## config.mk

```make
export PLATFORM = asap7
export DESIGN_NAME = uart_tx_scheduler
export DESIGN_NICKNAME = d
export VERILOG_FILES = /design/src/rtl/uart_pkg.sv /design/src/rtl/buf_occupancy.sv /design/src/rtl/uart_tx_scheduler.sv
export SDC_FILE = /design/constraint.sdc
export NUM_CORES = 1
export LEC_CHECK = 0
export ABC_CLOCK_PERIOD_IN_PS = 290
export BUFFER_PORTS_ARGS = -buffer_cell BUFx3_ASAP7_75t_R
export CAP_MARGIN = 20
export CORE_MARGIN = 2
export CORE_UTILIZATION = 50
export CORNER = BC
export CTS_CLUSTER_DIAMETER = 15
export DETAILED_ROUTE_END_ITERATION = 7
export PLACE_DENSITY_LB_ADDON = 0.2
export REMOVE_ABC_BUFFERS = 1
export SLEW_MARGIN = 20
export SYNTH_ARGS = -nofsm -noshare
export SYNTH_HDL_FRONTEND = slang
export SYNTH_HIERARCHICAL = 1
export SYNTH_MINIMUM_KEEP_SIZE = 0
export SYNTH_SLANG_ARGS = --single-unit
```

## constraint.sdc

```tcl
# times in ps, capacitances in fF
create_clock -name clk -period 290 [get_ports clk]
set_input_delay 58 -clock clk [delete_from_list [all_inputs] [get_ports clk]]
set_output_delay 58 -clock clk [all_outputs]
set_load 5 [all_outputs]
```

## src/rtl/uart_pkg.sv

```systemverilog
// uart_pkg: shared types and default widths for the UART TX scheduler.
// Holds the FSM state enum and the frame-source encoding.
package uart_pkg;

  localparam int DEF_DATA_WIDTH = 8;
  localparam int DEF_ADDR_WIDTH = 3;

  localparam logic SRC_SW = 1'b0;
  localparam logic SRC_FF = 1'b1;

  typedef enum logic [1:0] {
    IDLE,
    FETCH,
    LOAD,
    WAIT_DONE
  } state_t;

endpackage

```

## src/rtl/buf_occupancy.sv

```systemverilog
// buf_occupancy: receive-buffer fill level and read pointer.
// Ports: clk, rst (async, active-low); inc (byte stored), dec (read
//   commit) in; rd_addr, count, overflow (sticky), empty_nxt out.
module buf_occupancy
  import uart_pkg::*;
#(
  parameter int ADDR_WIDTH = DEF_ADDR_WIDTH
) (
  input  logic                  clk,
  input  logic                  rst,
  input  logic                  inc,
  input  logic                  dec,
  output logic [ADDR_WIDTH-1:0] rd_addr,
  output logic [ADDR_WIDTH:0]   count,
  output logic                  overflow,
  output logic                  empty_nxt
);

  localparam int DEPTH = 2 ** ADDR_WIDTH;
  localparam logic [ADDR_WIDTH:0] FULL =
    (ADDR_WIDTH + 1)'(DEPTH);
  localparam logic [ADDR_WIDTH:0] ONE =
    (ADDR_WIDTH + 1)'(1);
  localparam logic [ADDR_WIDTH-1:0] A_ONE =
    ADDR_WIDTH'(1);

  logic [ADDR_WIDTH-1:0] rd_addr_q, rd_addr_d;
  logic [ADDR_WIDTH:0]   count_q, count_d;
  logic                  overflow_q, overflow_d;
  logic                  full;

  assign full = (count_q == FULL);

  always_comb begin
    count_d    = count_q;
    rd_addr_d  = rd_addr_q;
    // a store into a full buffer overwrites the oldest byte
    overflow_d = overflow_q | (inc & full);
    unique case ({inc, dec})
      2'b10: if (!full) count_d = count_q + ONE;
      2'b01: if (count_q != '0) count_d = count_q - ONE;
      default: ;
    endcase
    if (dec) rd_addr_d = rd_addr_q + A_ONE;
  end

  always_ff @(posedge clk or negedge rst) begin
    if (!rst) begin
      rd_addr_q  <= '0;
      count_q    <= '0;
      overflow_q <= 1'b0;
    end else begin
      rd_addr_q  <= rd_addr_d;
      count_q    <= count_d;
      overflow_q <= overflow_d;
    end
  end

  assign rd_addr   = rd_addr_q;
  assign count     = count_q;
  assign overflow  = overflow_q;
  // this commit takes the last buffered byte
  assign empty_nxt = dec & (count_d == '0);

endmodule

```

## src/rtl/uart_tx_scheduler.sv

```systemverilog
// uart_tx_scheduler: arbitrates one UART TX between the switch byte
// and the receive-buffer drain; owns the start/busy/done handshake.
// Ports: clk, rst (async, active-low); wr_we, req_sw, sw_data,
//   req_ff, ram_q, tx_busy, tx_done in; rd_addr, tx_start, tx_data,
//   busy, count, overflow, src out.
module uart_tx_scheduler
  import uart_pkg::*;
#(
  parameter int DATA_WIDTH = DEF_DATA_WIDTH,
  parameter int ADDR_WIDTH = DEF_ADDR_WIDTH
) (
  input  logic                  clk,
  input  logic                  rst,
  input  logic                  wr_we,
  input  logic                  req_sw,
  input  logic [DATA_WIDTH-1:0] sw_data,
  input  logic                  req_ff,
  input  logic [DATA_WIDTH-1:0] ram_q,
  input  logic                  tx_busy,
  input  logic                  tx_done,
  output logic [ADDR_WIDTH-1:0] rd_addr,
  output logic                  tx_start,
  output logic [DATA_WIDTH-1:0] tx_data,
  output logic                  busy,
  output logic [ADDR_WIDTH:0]   count,
  output logic                  overflow,
  output logic                  src
);

  state_t                state_q, state_d;
  logic                  sw_pend_q, sw_pend_d;
  logic                  ff_pend_q, ff_pend_d;
  logic                  last_grant_q, last_grant_d;
  logic                  src_q, src_d;
  logic [DATA_WIDTH-1:0] tx_data_q, tx_data_d;

  logic rd_commit;
  logic empty_nxt;
  logic not_empty;
  logic ff_elig;
  logic sw_go;
  logic ff_go;

  assign rd_commit = (state_q == FETCH);
  assign not_empty = (count != '0);
  assign ff_elig   = ff_pend_q & not_empty;

  buf_occupancy #(
    .ADDR_WIDTH(ADDR_WIDTH)
  ) u_occ (
    .clk      (clk),
    .rst      (rst),
    .inc      (wr_we),
    .dec      (rd_commit),
    .rd_addr  (rd_addr),
    .count    (count),
    .overflow (overflow),
    .empty_nxt(empty_nxt)
  );

  always_comb begin
    state_d      = state_q;
    last_grant_d = last_grant_q;
    src_d        = src_q;
    tx_data_d    = tx_data_q;
    sw_go        = 1'b0;
    ff_go        = 1'b0;
    // drain request sees the count before any same-cycle write
    ff_pend_d    = ff_pend_q | (req_ff & not_empty);
    if (empty_nxt) ff_pend_d = 1'b0;

    unique case (state_q)
      IDLE: begin
        // on contention serve the source that did not go last
        sw_go = sw_pend_q &
                (~ff_elig | (last_grant_q == SRC_FF));
        ff_go = ff_elig & ~sw_go;
        unique case (1'b1)
          sw_go: begin
            tx_data_d    = sw_data;
            src_d        = SRC_SW;
            last_grant_d = SRC_SW;
            state_d      = LOAD;
          end
          ff_go: begin
            src_d        = SRC_FF;
            last_grant_d = SRC_FF;
            state_d      = FETCH;
          end
          default: ;
        endcase
      end
      FETCH: begin
        tx_data_d = ram_q;
        state_d   = LOAD;
      end
      LOAD: begin
        if (tx_busy) state_d = WAIT_DONE;
      end
      WAIT_DONE: begin
        if (tx_done) state_d = IDLE;
      end
      default: state_d = IDLE;
    endcase

    // a request arriving in the grant cycle is a new request
    sw_pend_d = (sw_pend_q & ~sw_go) | req_sw;
  end

  always_ff @(posedge clk or negedge rst) begin
    if (!rst) begin
      state_q      <= IDLE;
      sw_pend_q    <= 1'b0;
      ff_pend_q    <= 1'b0;
      last_grant_q <= SRC_FF;
      src_q        <= SRC_SW;
      tx_data_q    <= '0;
    end else begin
      state_q      <= state_d;
      sw_pend_q    <= sw_pend_d;
      ff_pend_q    <= ff_pend_d;
      last_grant_q <= last_grant_d;
      src_q        <= src_d;
      tx_data_q    <= tx_data_d;
    end
  end

  assign tx_start = (state_q == LOAD);
  assign tx_data  = tx_data_q;
  assign busy     = (state_q != IDLE);
  assign src      = src_q;

endmodule

```

# After elaboration in Yosys (flattened, before gate mapping)
# Cells that the tools add are included.
dict set report op_classes {
  addsub 3
  eq_ne 10
  muxes 12
  n_bitwise 14
  n_reduce_logical 9
}
# cell count
set op_table {}
lappend op_table {{case mux 8 bit (2 select lines)} 1}
lappend op_table {{2-to-1 mux 4 bit} 2}
lappend op_table {{2-to-1 mux 8 bit} 1}
lappend op_table {{case mux 2 bit (4 select lines)} 1}
lappend op_table {{case mux 4 bit (2 select lines)} 1}
lappend op_table {{AND 1 bit} 7}
lappend op_table {{equality test 2 bit, second input constant} 3}
lappend op_table {{!= test 2 bit, second input constant} 3}
lappend op_table {{nonzero test 2 bit} 3}
lappend op_table {{adder 4 x 1 -> 4 bit, second input constant} 1}
lappend op_table {{equality test 2 x 1 -> 1 bit, second input constant} 2}
lappend op_table {{equality test 4 bit, second input constant} 1}
lappend op_table {{logical NOT 4 bit} 1}
lappend op_table {{2-to-1 mux 2 bit} 2}
lappend op_table {{bitwise OR 1 bit} 4}
lappend op_table {{case mux 2 bit (2 select lines)} 1}
lappend op_table {{AND reduction 2 bit} 2}
lappend op_table {{nonzero test 4 bit} 1}
lappend op_table {{subtractor 4 x 1 -> 4 bit, second input constant} 1}
lappend op_table {{adder 3 x 1 -> 3 bit, second input constant} 1}
lappend op_table {{!= test 3 bit, second input constant} 1}
lappend op_table {{NOT 1 bit} 3}
lappend op_table {{AND reduction 3 bit} 1}
lappend op_table {{logical NOT 2 bit} 1}
lappend op_table {{2 further kinds} 3}
dict set report totals {
  reg_bits 22
  out_inout_bits 19
  elab_cells 57
}

# Longest topological paths before layout
# Gate-level depths: netlist (run 1).
dict set report logic_depth {
  word_depth 9
  depth_mapped 9
  ltp_nobuf 6
}

# Hierarchy
# The synthesis (run 1) kept the hierarchy.
# module instances cells_each area_per_inst_um2
set modules_own_cells {}
lappend modules_own_cells {uart_tx_scheduler 1 95 12.335}
lappend modules_own_cells {buf_occupancy 1 57 7.815}

# Worst setup path after synthesis (run 1)
# Ideal clock, no wire load.
dict set report synth_path {
  path_type {register to register}
  start {reg state_q[0]}
  end {reg u_occ.count_q[3], in the netlist u_occ/count[3]}
  setup_ps 14.8
  arrival_ps 183.1
  required_ps 275.2
  path_slack_ps 92.1
  stages_incl_launch_ff 10
  path_buffers 3
  period_less_slack_ps 197.9
  path_cell_list {DFFASRHQNx1 BUFx3 INVx1 BUFx2 AND2x2 BUFx3 INVx3 AND3x1 AND2x2 OA211x2}
}
dict set report synth_between {
  elab_chain_len 3
  elab_cells_between_ends 4
}
# element line_no
set synth_lines {}
lappend synth_lines {{start, declared} uart_tx_scheduler.sv:30} ;# state_t state_q, state_d;
lappend synth_lines {{start signal, assigned} uart_tx_scheduler.sv:119} ;# state_q <= state_d;
lappend synth_lines {{equality test 2 x 1 -> 1 bit *} uart_tx_scheduler.sv:44} ;# assign rd_commit = (state_q == FETCH);
lappend synth_lines {{named net rd_commit} uart_tx_scheduler.sv:37} ;# logic rd_commit;
lappend synth_lines {{equality test 2 x 1 -> 1 bit or equality test 2 bit (tied branches)} buf_occupancy.sv:39} ;# unique case ({inc, dec})
lappend synth_lines {{case mux 4 bit (2 select lines) *} buf_occupancy.sv:39}
lappend synth_lines {{named net u_occ.count_d[3]} buf_occupancy.sv:28} ;# logic [ADDR_WIDTH:0] count_q, count_d;
lappend synth_lines {{end signal, assigned} buf_occupancy.sv:54} ;# count_q <= count_d;
lappend synth_lines {{end, declared} buf_occupancy.sv:28}
# The timed path passes the listed nets; every way through them passes the cells marked *.
# A chain may end at the register's enable or synchronous reset.

# Final worst setup path (run 1)
dict set report layout_path {
  start {reg state_q[1]}
  end {out tx_start}
}
dict set report layout_between {
  elab_chain_len 1
}
# element line_no
set layout_lines {}
lappend layout_lines {{equality test 2 bit} uart_tx_scheduler.sv:128} ;# assign tx_start = (state_q == LOAD);
lappend layout_lines {{end, declared} uart_tx_scheduler.sv:22} ;# output logic tx_start,
# No other way between the ends.

==> impl_metrics.toml, run 1 <==
[sta]
hold_worst_slack_ps = 20.1
drv_slew = 0
final_period_minus_worst_setup_slack_ps = 257
worst-slew-pin-transition_ps = 75.9
period_share_pct = 88.8
setup_tns_ps = 0
timing.final.setup_violations = 0
rsz0062_at_grt = "false"
skew_ps = 2.85
fmax_mhz = 3890
hold_viol_final = 0
timing.max_slew.rel_slack_pct = 76.3

[logic_synthesis]
postSynthRegisterBits = 22
synth_top_cells_by_count = "DFFASRHQNx1, OA21x2, INVx1, AND3x1, AO21x1"
synth_area_per_cell_um2 = 0.133
postSynth.asyncResetShare_pct = 100
ys_warn_count = 33
syn-instance-count = 152
synthDominantCellAreaShare_pct = 41.4
yosysSeqAreaShare_pct = 41.4
synth.lib_cells_used.distinct = 29
synth_top_flop_cell = "DFFASRHQNx1"
syn-cell-area_um2 = 20.2
yosys.area.top_type = "DFFASRHQNx1"
synth.top_cells.by_area = "DFFASRHQNx1, OA21x2, AND3x1"

[drt]
firstDrtPassIters = 2
drt-initial-drc-count = 28
drcViolationCount = 0
dr_total_vias = 1566
avgRoutedWirePerCell_um = 1.74
antenna_left = 0
wl_um = 437
detail_route.vias_per_cell = 6.24

[clock_tree]
clock_sink_count = 22
clock_tree_root = "BUFx2"
cts-buffers-inserted = 3
clk_latency_ps = 35
tritoncts = "built"
ctsHtreeMaxLevel = 1
clkTransAtPathRegs_ps = 29
cts_resized = 0
buffers_inserted_during_post_cts_setup_optimization = 0
cts_hold_buffers = 0
clockBufferDepth = 2

[cells_and_area]
final_core_utilization_pct = 68.0
drive_gt1_share_pct = 43.5
design_area_final_um2 = 25.3
design.final.nets = 231
regArea_um2 = 8.34
diode_insertion_count_for_antenna_repair = 0
multiInputGateArea_um2 = 9.39
fill_cell_instance_count_of_the_final_layout = 198
syn2layout_area_growth_pct = 25.5

[setup_path]
critPathArrivalTime_ps = 199
worstReg2RegStart = "state_q[1]"
worst-setup-path-type = "reg2out"
critical_path.startpoint_type = "flip-flop"
master_of_the_slowest_instance_on_the_critical_path = "DFFASRHQNx1"
path_buf_inv = 2
timing.critical_path.fanout_max = 14
required_time_of_the_critical_path_ps = 232
worstPathCellList = "INVx1 > AND2x2 > BUFx3"
rr_endpoint = "tx_data[2]"
r2r_setup_slack_ps = 73
reg2reg_depth = 4
critical_path.top_delay_family = "flip-flops"
end_kind = "output pin"
worst_path_largest_cell_delay_ps = 76

[grt]
grt_first_pass_wirelength_um = 717
globalRoute.totalOverflow = 0
gr-usage-all-layers_pct = 5.04
grt_pass1_vias = 1430
largest_net_degree_at_the_start_of_global_routing = 23

[placed_design]
count_of_buffers_inserted_at_the_top_level_ports = 41
hpwlAfterDp_um = 345
dpl_cell_area_um2 = 24.9
globalplace.congestion = 0.547

[power]
power_density_nw_per_um2 = 32200
total_power_uw = 814
power.leakage_uw = 0.0132
ir_worst_vdd_mv = 7.10

[run]
cap_violations = 0

[floorplanning]
floorplan.initialDensity_pct = 54.2
rows = 22
standard_cell_core_area_um2 = 37.2
die_x_um = 10.3
top_level_ports = 42
die_height_um = 10.3
die_area_um2 = 107

[run_status]
status = "finished, final reports clean"

[hold_path]
min_path_type = "in2async"
layer usage:
layer | GRT usage (%) | vias to the layer above | wire, um
M1 | - | 603 | -
M2 | 11.3 | 826 | 169
M3 | 9.41 | 114 | 204
M4 | 2.29 | 23 | 46
M5 | 1.71 | 0 | 17
M6 | 0 | 0 | 0
M7 | 0 | - | 0
logic make-up (layout without fill, tap and decap cells):
group           Yosys count  in the layout  share of synthesized area (%)
compound gates           41             41                           20.7
xor+xnor                  4              4                           3.18
buf+inv                  35             70                           11.6
flops                    22             22                           41.4
other cells               2             22                          0.434
simple gates             48             48                           22.7
where the power goes:
part	leakage [uW]	internal [uW]	total, uW	switching, uW
clock network	0.000283	29.7	65.6	36.0
registers	0.00264	196	254	58.5
logic	0.0103	232	494	261
total	0.0132	458	814	356
sequential cells by signal (all words and copies together) (netlist names):
name,count
state_q,2
u_occ/overflow,1
sw_pend_q,1
u_occ/count,4
ff_pend_q,1
u_occ/rd_addr,3
tx_data,8
src,1
last_grant_q,1
metrics by stage:
stage,setup slack [ps],cells
after CTS,32.8,251
final,32.6,251
after floorplan,69.6,161
after global routing,22.5,251
after global placement,78.1,247
after detailed placement,75.3,247
cell type report:
cell class / count / share of cell area, %
inverter: 24 / 4.96
tap: 44 / 5.07
sequential: 22 / 33.0
tie: 22 / 3.80
clock buffer: 4 / 1.56
multi-input combinational: 93 / 37.1
timing repair buffer: 42 / 14.5
how the worst max path moves through the flow:
| stage | to | startpoint | slack [ps] | cells past startpoint |
|---|---|---|---|---|
| final | tx_start | state_q[1] | 33 | 3 |
| after global routing | tx_start | state_q[1] | 22 | 3 |
| after CTS | tx_start | state_q[1] | 33 | 3 |
| after detailed placement | tx_start | state_q[1] | 75 | 3 |
| after global placement | tx_start | state_q[1] | 78 | 3 |
| after floorplan | u_occ/count[3] | state_q[0] | 70 | 6 |
placed cells by master (no fill, tap or decap), types with 4 or more instances in the layout:
cell type / n
XNOR2x2: 4
OR4x1: 10
INVx1: 19
AO21x1: 12
AND3x1: 14
OA21x2: 22
AND2x2: 5
DFFASRHQNx1: 22
BUFx3: 42
TIEHIx1: 22
NOR2x1: 6
No activity file was read; power rests on OpenSTA's default activity.
==> run 2: changes to the inputs <==
ABC_CLOCK_PERIOD_IN_PS = 284   (was 290)
clock period = 284 ps   (was 290 ps; I/O delays follow)
==> impl_metrics.toml, run 2 (synthesized netlist as in run 1, its figures left out) <==
[drt]
dr_total_vias = 1543
avgRoutedWirePerCell_um = 1.72
wl_um = 429
detail_route.vias_per_cell = 6.17
antenna_left = 0
drt-initial-drc-count = 19
drcViolationCount = 0
firstDrtPassIters = 2

[power]
clock_power_share_pct = 6.0
share_comb_of_total_power_pct = 62.0
seq_power_share_pct = 32.0
power_density_nw_per_um2 = 32300
switching_power_uw = 361
power.internal_uw = 452
power.leakage_uw = 0.0130
ir_worst_vdd_mv = 7.66
switching_share_pct = 44.4

[setup_path]
critical_path.top_delay_family = "flip-flops"
critPathArrivalTime_ps = 198
timing.critical_path.fanout_max = 14
end_kind = "output pin"
required_time_of_the_critical_path_ps = 227
worstPathCellList = "INVx1 > AND2x2 > BUFx3"
worstReg2RegStart = "state_q[1]"
worst-setup-path-type = "reg2out"
rr_endpoint = "tx_data[2]"
r2r_setup_slack_ps = 68
critical_path.startpoint_type = "flip-flop"
master_of_the_slowest_instance_on_the_critical_path = "DFFASRHQNx1"
path_buf_inv = 2
worst_path_largest_cell_delay_ps = 75
reg2reg_depth = 4

[sta]
timing.max_slew.rel_slack_pct = 76.3
rsz0062_at_grt = "false"
hold_viol_final = 0
setup_tns_ps = 0
drv_slew = 0
worst-slew-pin-transition_ps = 75.7
skew_ps = 2.47
period_share_pct = 89.8
fmax_mhz = 3920
timing.final.setup_violations = 0
hold_worst_slack_ps = 21.4
final_period_minus_worst_setup_slack_ps = 255

[clock_tree]
clk_latency_ps = 34
cts-buffers-inserted = 3
clock_sink_count = 22
cts_hold_buffers = 0
clockBufferDepth = 2
ctsHtreeMaxLevel = 1
buffers_inserted_during_post_cts_setup_optimization = 0
tritoncts = "built"
cts_resized = 0
clkTransAtPathRegs_ps = 26
clock_tree_root = "BUFx2"

[floorplanning]
die_area_um2 = 107
die_height_um = 10.3
standard_cell_core_area_um2 = 37.2
top_level_ports = 42
floorplan.initialDensity_pct = 54.2
die_x_um = 10.3
rows = 22

[placed_design]
globalplace.congestion = 0.547
count_of_buffers_inserted_at_the_top_level_ports = 41
place_inst = 247
dpl_cell_area_um2 = 24.9
hpwlAfterDp_um = 344

[cells_and_area]
design.final.nets = 231
syn2layout_area_growth_pct = 24.7
diode_insertion_count_for_antenna_repair = 0
flip_flop_count_of_the_largest_register_all_copies_and_words_added = 8
design_area_final_um2 = 25.1
final_cells = 250
drive_gt1_share_pct = 43.2
most_common_library_cell_in_the_layout_ignoring_fill_and_taps = "BUFx3"
final_cell_mix = "BUFx3, OA21x2, DFFASRHQNx1, TIEHIx1, INVx1"

[grt]
grt_pass1_vias = 1409
globalRoute.totalOverflow = 0
largest_net_degree_at_the_start_of_global_routing = 23
grt_first_pass_wirelength_um = 694
gr-usage-all-layers_pct = 4.88

[run_status]
status = "finished, final reports clean"

[hold_path]
min_path_type = "in2async"

[run]
cap_violations = 0
## run 2: cell count changes in the layout (fill, tap and decap cells not counted)
cell / delta
BUFx8: -1
## run 2: worst max path at each step
stage	start	slack [ps]	end	cells past startpoint
after detailed placement	state_q[1]	71	tx_start	3
after global routing	state_q[1]	21	tx_start	3
after floorplan	state_q[0]	64	u_occ/count[3]	6
after CTS	state_q[1]	29	tx_start	3
final	state_q[1]	29	tx_start	3
after global placement	state_q[1]	73	tx_start	3
## run 2: stage by stage
step / utilization [%] / setup slack, ps / power, uW
6_report: 67.5 / 29.1 / 812
2_1_floorplan: - / 63.6 / 641
3_5_place_dp: 66.9 / 70.7 / 769
4_1_cts: 67.5 / 29.3 / 816
3_3_place_gp: 66.9 / 73.0 / 765
5_1_grt: 67.5 / 20.7 / 841
## run 2: power groups by stage
stage	clock, uW	combinational, uW	sequential [uW]
after global routing	52.5	524	265
after detailed placement	0	505	264
after CTS	49.1	507	260
after global placement	0	501	263
after floorplan	0	374	266
final	48.7	504	260
## run 2: cell type report
cell class	instances	area, um^2
fillers	205	12.1
multi-input cells	93	9.39
flip-flops and latches	22	8.34
repair buffers	42	3.67
well taps	44	1.28
inverters	24	1.25
tie cells	22	0.962
clock buffers	3	0.219
## run 2: routing by layer
metal / vias to the layer above / routed length, um / global-route usage (%)
M1: 602 / - / -
M2: 809 / 159 / 10.3
M3: 109 / 203 / 9.24
M4: 23 / 48 / 2.55
M5: 0 / 18 / 1.78
M6: 0 / 0 / 0
M7: - / 0 / 0
==> run 3: changes to the inputs <==
CTS_CLUSTER_SIZE = 20   (was default)
SYNTH_HIERARCHICAL = default   (was 1)
SYNTH_MINIMUM_KEEP_SIZE = default   (was 0)
==> impl_metrics.toml, run 3 <==
[setup_path]
crit_path_frequent_cell = "BUFx3"
timing.critical_path.fanout_max = 30
critical_path.startpoint_type = "flip-flop"
worst-setup-path-type = "reg2out"
worst_path_largest_cell_delay_ps = 48
end_kind = "output pin"
worstPathCellList = "BUFx3 > NAND2x1 > BUFx3"
required_time_of_the_critical_path_ps = 227
critPathArrivalTime_ps = 164
master_of_the_slowest_instance_on_the_critical_path = "DFFASRHQNx1"
critical_path.top_delay_family = "buffers and inverters"
path_buf_inv = 2

[placed_design]
dpl_cell_area_um2 = 25.3
place_ws_ps = 92.0
globalplace.congestion = 0.519
hpwlAfterDp_um = 347
count_of_buffers_inserted_at_the_top_level_ports = 41

[sta]
fmax_mhz = 4520
hold_viol_final = 0
worst-slew-pin-transition_ps = 73.3
rsz0062_at_grt = "false"
period_share_pct = 77.9
setup_tns_ps = 0
timing.max_slew.rel_slack_pct = 77.1
drv_slew = 0
timing.final.setup_violations = 0
final_period_minus_worst_setup_slack_ps = 221
skew_ps = 3.66
hold_worst_slack_ps = 19.1
fin_ws_ps = 62.9

[cells_and_area]
multiInputGateArea_um2 = 9.83
most_common_library_cell_in_the_layout_ignoring_fill_and_taps = "BUFx3"
diode_insertion_count_for_antenna_repair = 0
final_cell_mix = "BUFx3, INVx1, DFFASRHQNx1, TIEHIx1, OA21x2"
design_area_final_um2 = 25.6
syn2layout_area_growth_pct = 26.1
drive_gt1_share_pct = 42.7
design.final.nets = 230
regArea_um2 = 8.34
flip_flop_count_of_the_largest_register_all_copies_and_words_added = 8
final_core_utilization_pct = 65.4
fill_cell_instance_count_of_the_final_layout = 224

[floorplanning]
floorplan.initialDensity_pct = 51.8
rows = 23
die_height_um = 10.4
top_level_ports = 42
die_x_um = 10.4
die_area_um2 = 108
standard_cell_core_area_um2 = 39.2

[logic_synthesis]
synth.top_cells.by_area = "DFFASRHQNx1, OA21x2, AO221x1"
synth_comb_area_leader = "compound AO/OA/AOI/OAI gates"
synth.lib_cells_used.distinct = 29
synth_compound_area_share_pct = 28.5
postSynthRegisterBits = 22
syn-cell-area_um2 = 20.3
syn-instance-count = 149
ys_warn_count = 1
synth_top_flop_cell = "DFFASRHQNx1"
synthDominantCellAreaShare_pct = 41.0
postSynth.asyncResetShare_pct = 100
yosys.area_share.xor_xnor_pct = 2.37
yosysSeqAreaShare_pct = 41.0
synth-simple-area-share_pct = 17.5
yosys.area.top_type = "DFFASRHQNx1"
synth_top_cells_by_count = "DFFASRHQNx1, INVx1, OA21x2, AO21x1, OR3x1"
synth_area_per_cell_um2 = 0.137
yosys.area_share.adder_pct = 0

[clock_tree]
clockBufferDepth = 2
tritoncts = "built"
cts-buffers-inserted = 3
clk_latency_ps = 36
ctsHtreeMaxLevel = 1
cts_resized = 0
cts_hold_buffers = 0
clock_sink_count = 22
clock_tree_root = "BUFx2"
clkTransAtPathRegs_ps = 29
buffers_inserted_during_post_cts_setup_optimization = 0

[drt]
drcViolationCount = 0
wl_um = 454
dr_total_vias = 1625
avgRoutedWirePerCell_um = 1.80
firstDrtPassIters = 5
detail_route.vias_per_cell = 6.45
drt-initial-drc-count = 41
antenna_left = 0

[power]
power.leakage_uw = 0.0130
ir_worst_vdd_mv = 7.46
power_density_nw_per_um2 = 33800

[hold_path]
min_path_type = "in2async"

[grt]
grt_pass1_vias = 1516
globalRoute.totalOverflow = 0
grt_first_pass_wirelength_um = 726
largest_net_degree_at_the_start_of_global_routing = 31
gr-usage-all-layers_pct = 5.04

[run]
cap_violations = 0

[run_status]
status = "finished, final reports clean"
[run 3: cell type report]
| class | count | share of cell area [%] |
|---|---|---|
| Timing Repair Buffer | 43 | 14.7 |
| Tie cell | 22 | 3.75 |
| Multi-Input combinational cell | 92 | 38.3 |
| Clock buffer | 4 | 1.53 |
| Sequential cell | 22 | 32.5 |
| Tap cell | 46 | 5.23 |
| Inverter | 23 | 3.98 |
[run 3: power by group]
group	leakage (uW)	switching, uW	total [uW]	internal [uW]
Sequential	0.00265	48.7	252	203
Clock	0.000283	36.3	66.6	30.3
Combinational	0.0101	303	549	246
[run 3: stage by stage]
step	total power, uW	std cells
after global routing	897	252
after detailed placement	805	248
final	868	252
after global placement	799	248
after floorplan	664	159
after CTS	871	252
[run 3: cells by family (layout without fill, tap and decap cells)]
family,Yosys count,count (layout)
other,1,22
XOR/XNOR,3,3
AO/OA/AOI/OAI,52,52
flip-flops,22,22
AND/OR/NAND/NOR,37,37
buffers and inverters,34,70
[run 3: worst paths after layout]
check / startpoint / end / slack (ps) / cells past startpoint
worst max-delay path: state_q[0] / busy / 63 / 3
worst min-delay path: rst / tx_data[3] / 19 / 1
worst max register to register: u_occ.count[0] / tx_data[2] / 84 / 4
worst min register to register: u_occ.overflow / u_occ.overflow / 48 / 2
max in group asynchronous: rst / last_grant_q / 233 / 1
min in group clk: req_sw / sw_pend_q / 28 / 2
[run 3: layer usage]
| layer | up-vias | global-route usage (%) | part of all wire [%] | wire length (um) |
|---|---|---|---|---|
| M6 | 0 | 0 | 0 | 0 |
| M1 | 608 | - | - | - |
| M3 | 114 | 9.83 | 48 | 219 |
| M2 | 876 | 10.5 | 35 | 161 |
| M5 | 0 | 2.43 | 5.9 | 27 |
| M7 | - | 0 | 0 | 0 |
| M4 | 27 | 1.85 | 10 | 46 |
[run 3: worst register-to-register path, delay by kind of cell, from the launching register on]
family / cells / stage delay, ps
and+or+nand+nor: 2 / 67
AOI/OAI and AO/OA: 2 / 55
DFF: 1 / 65
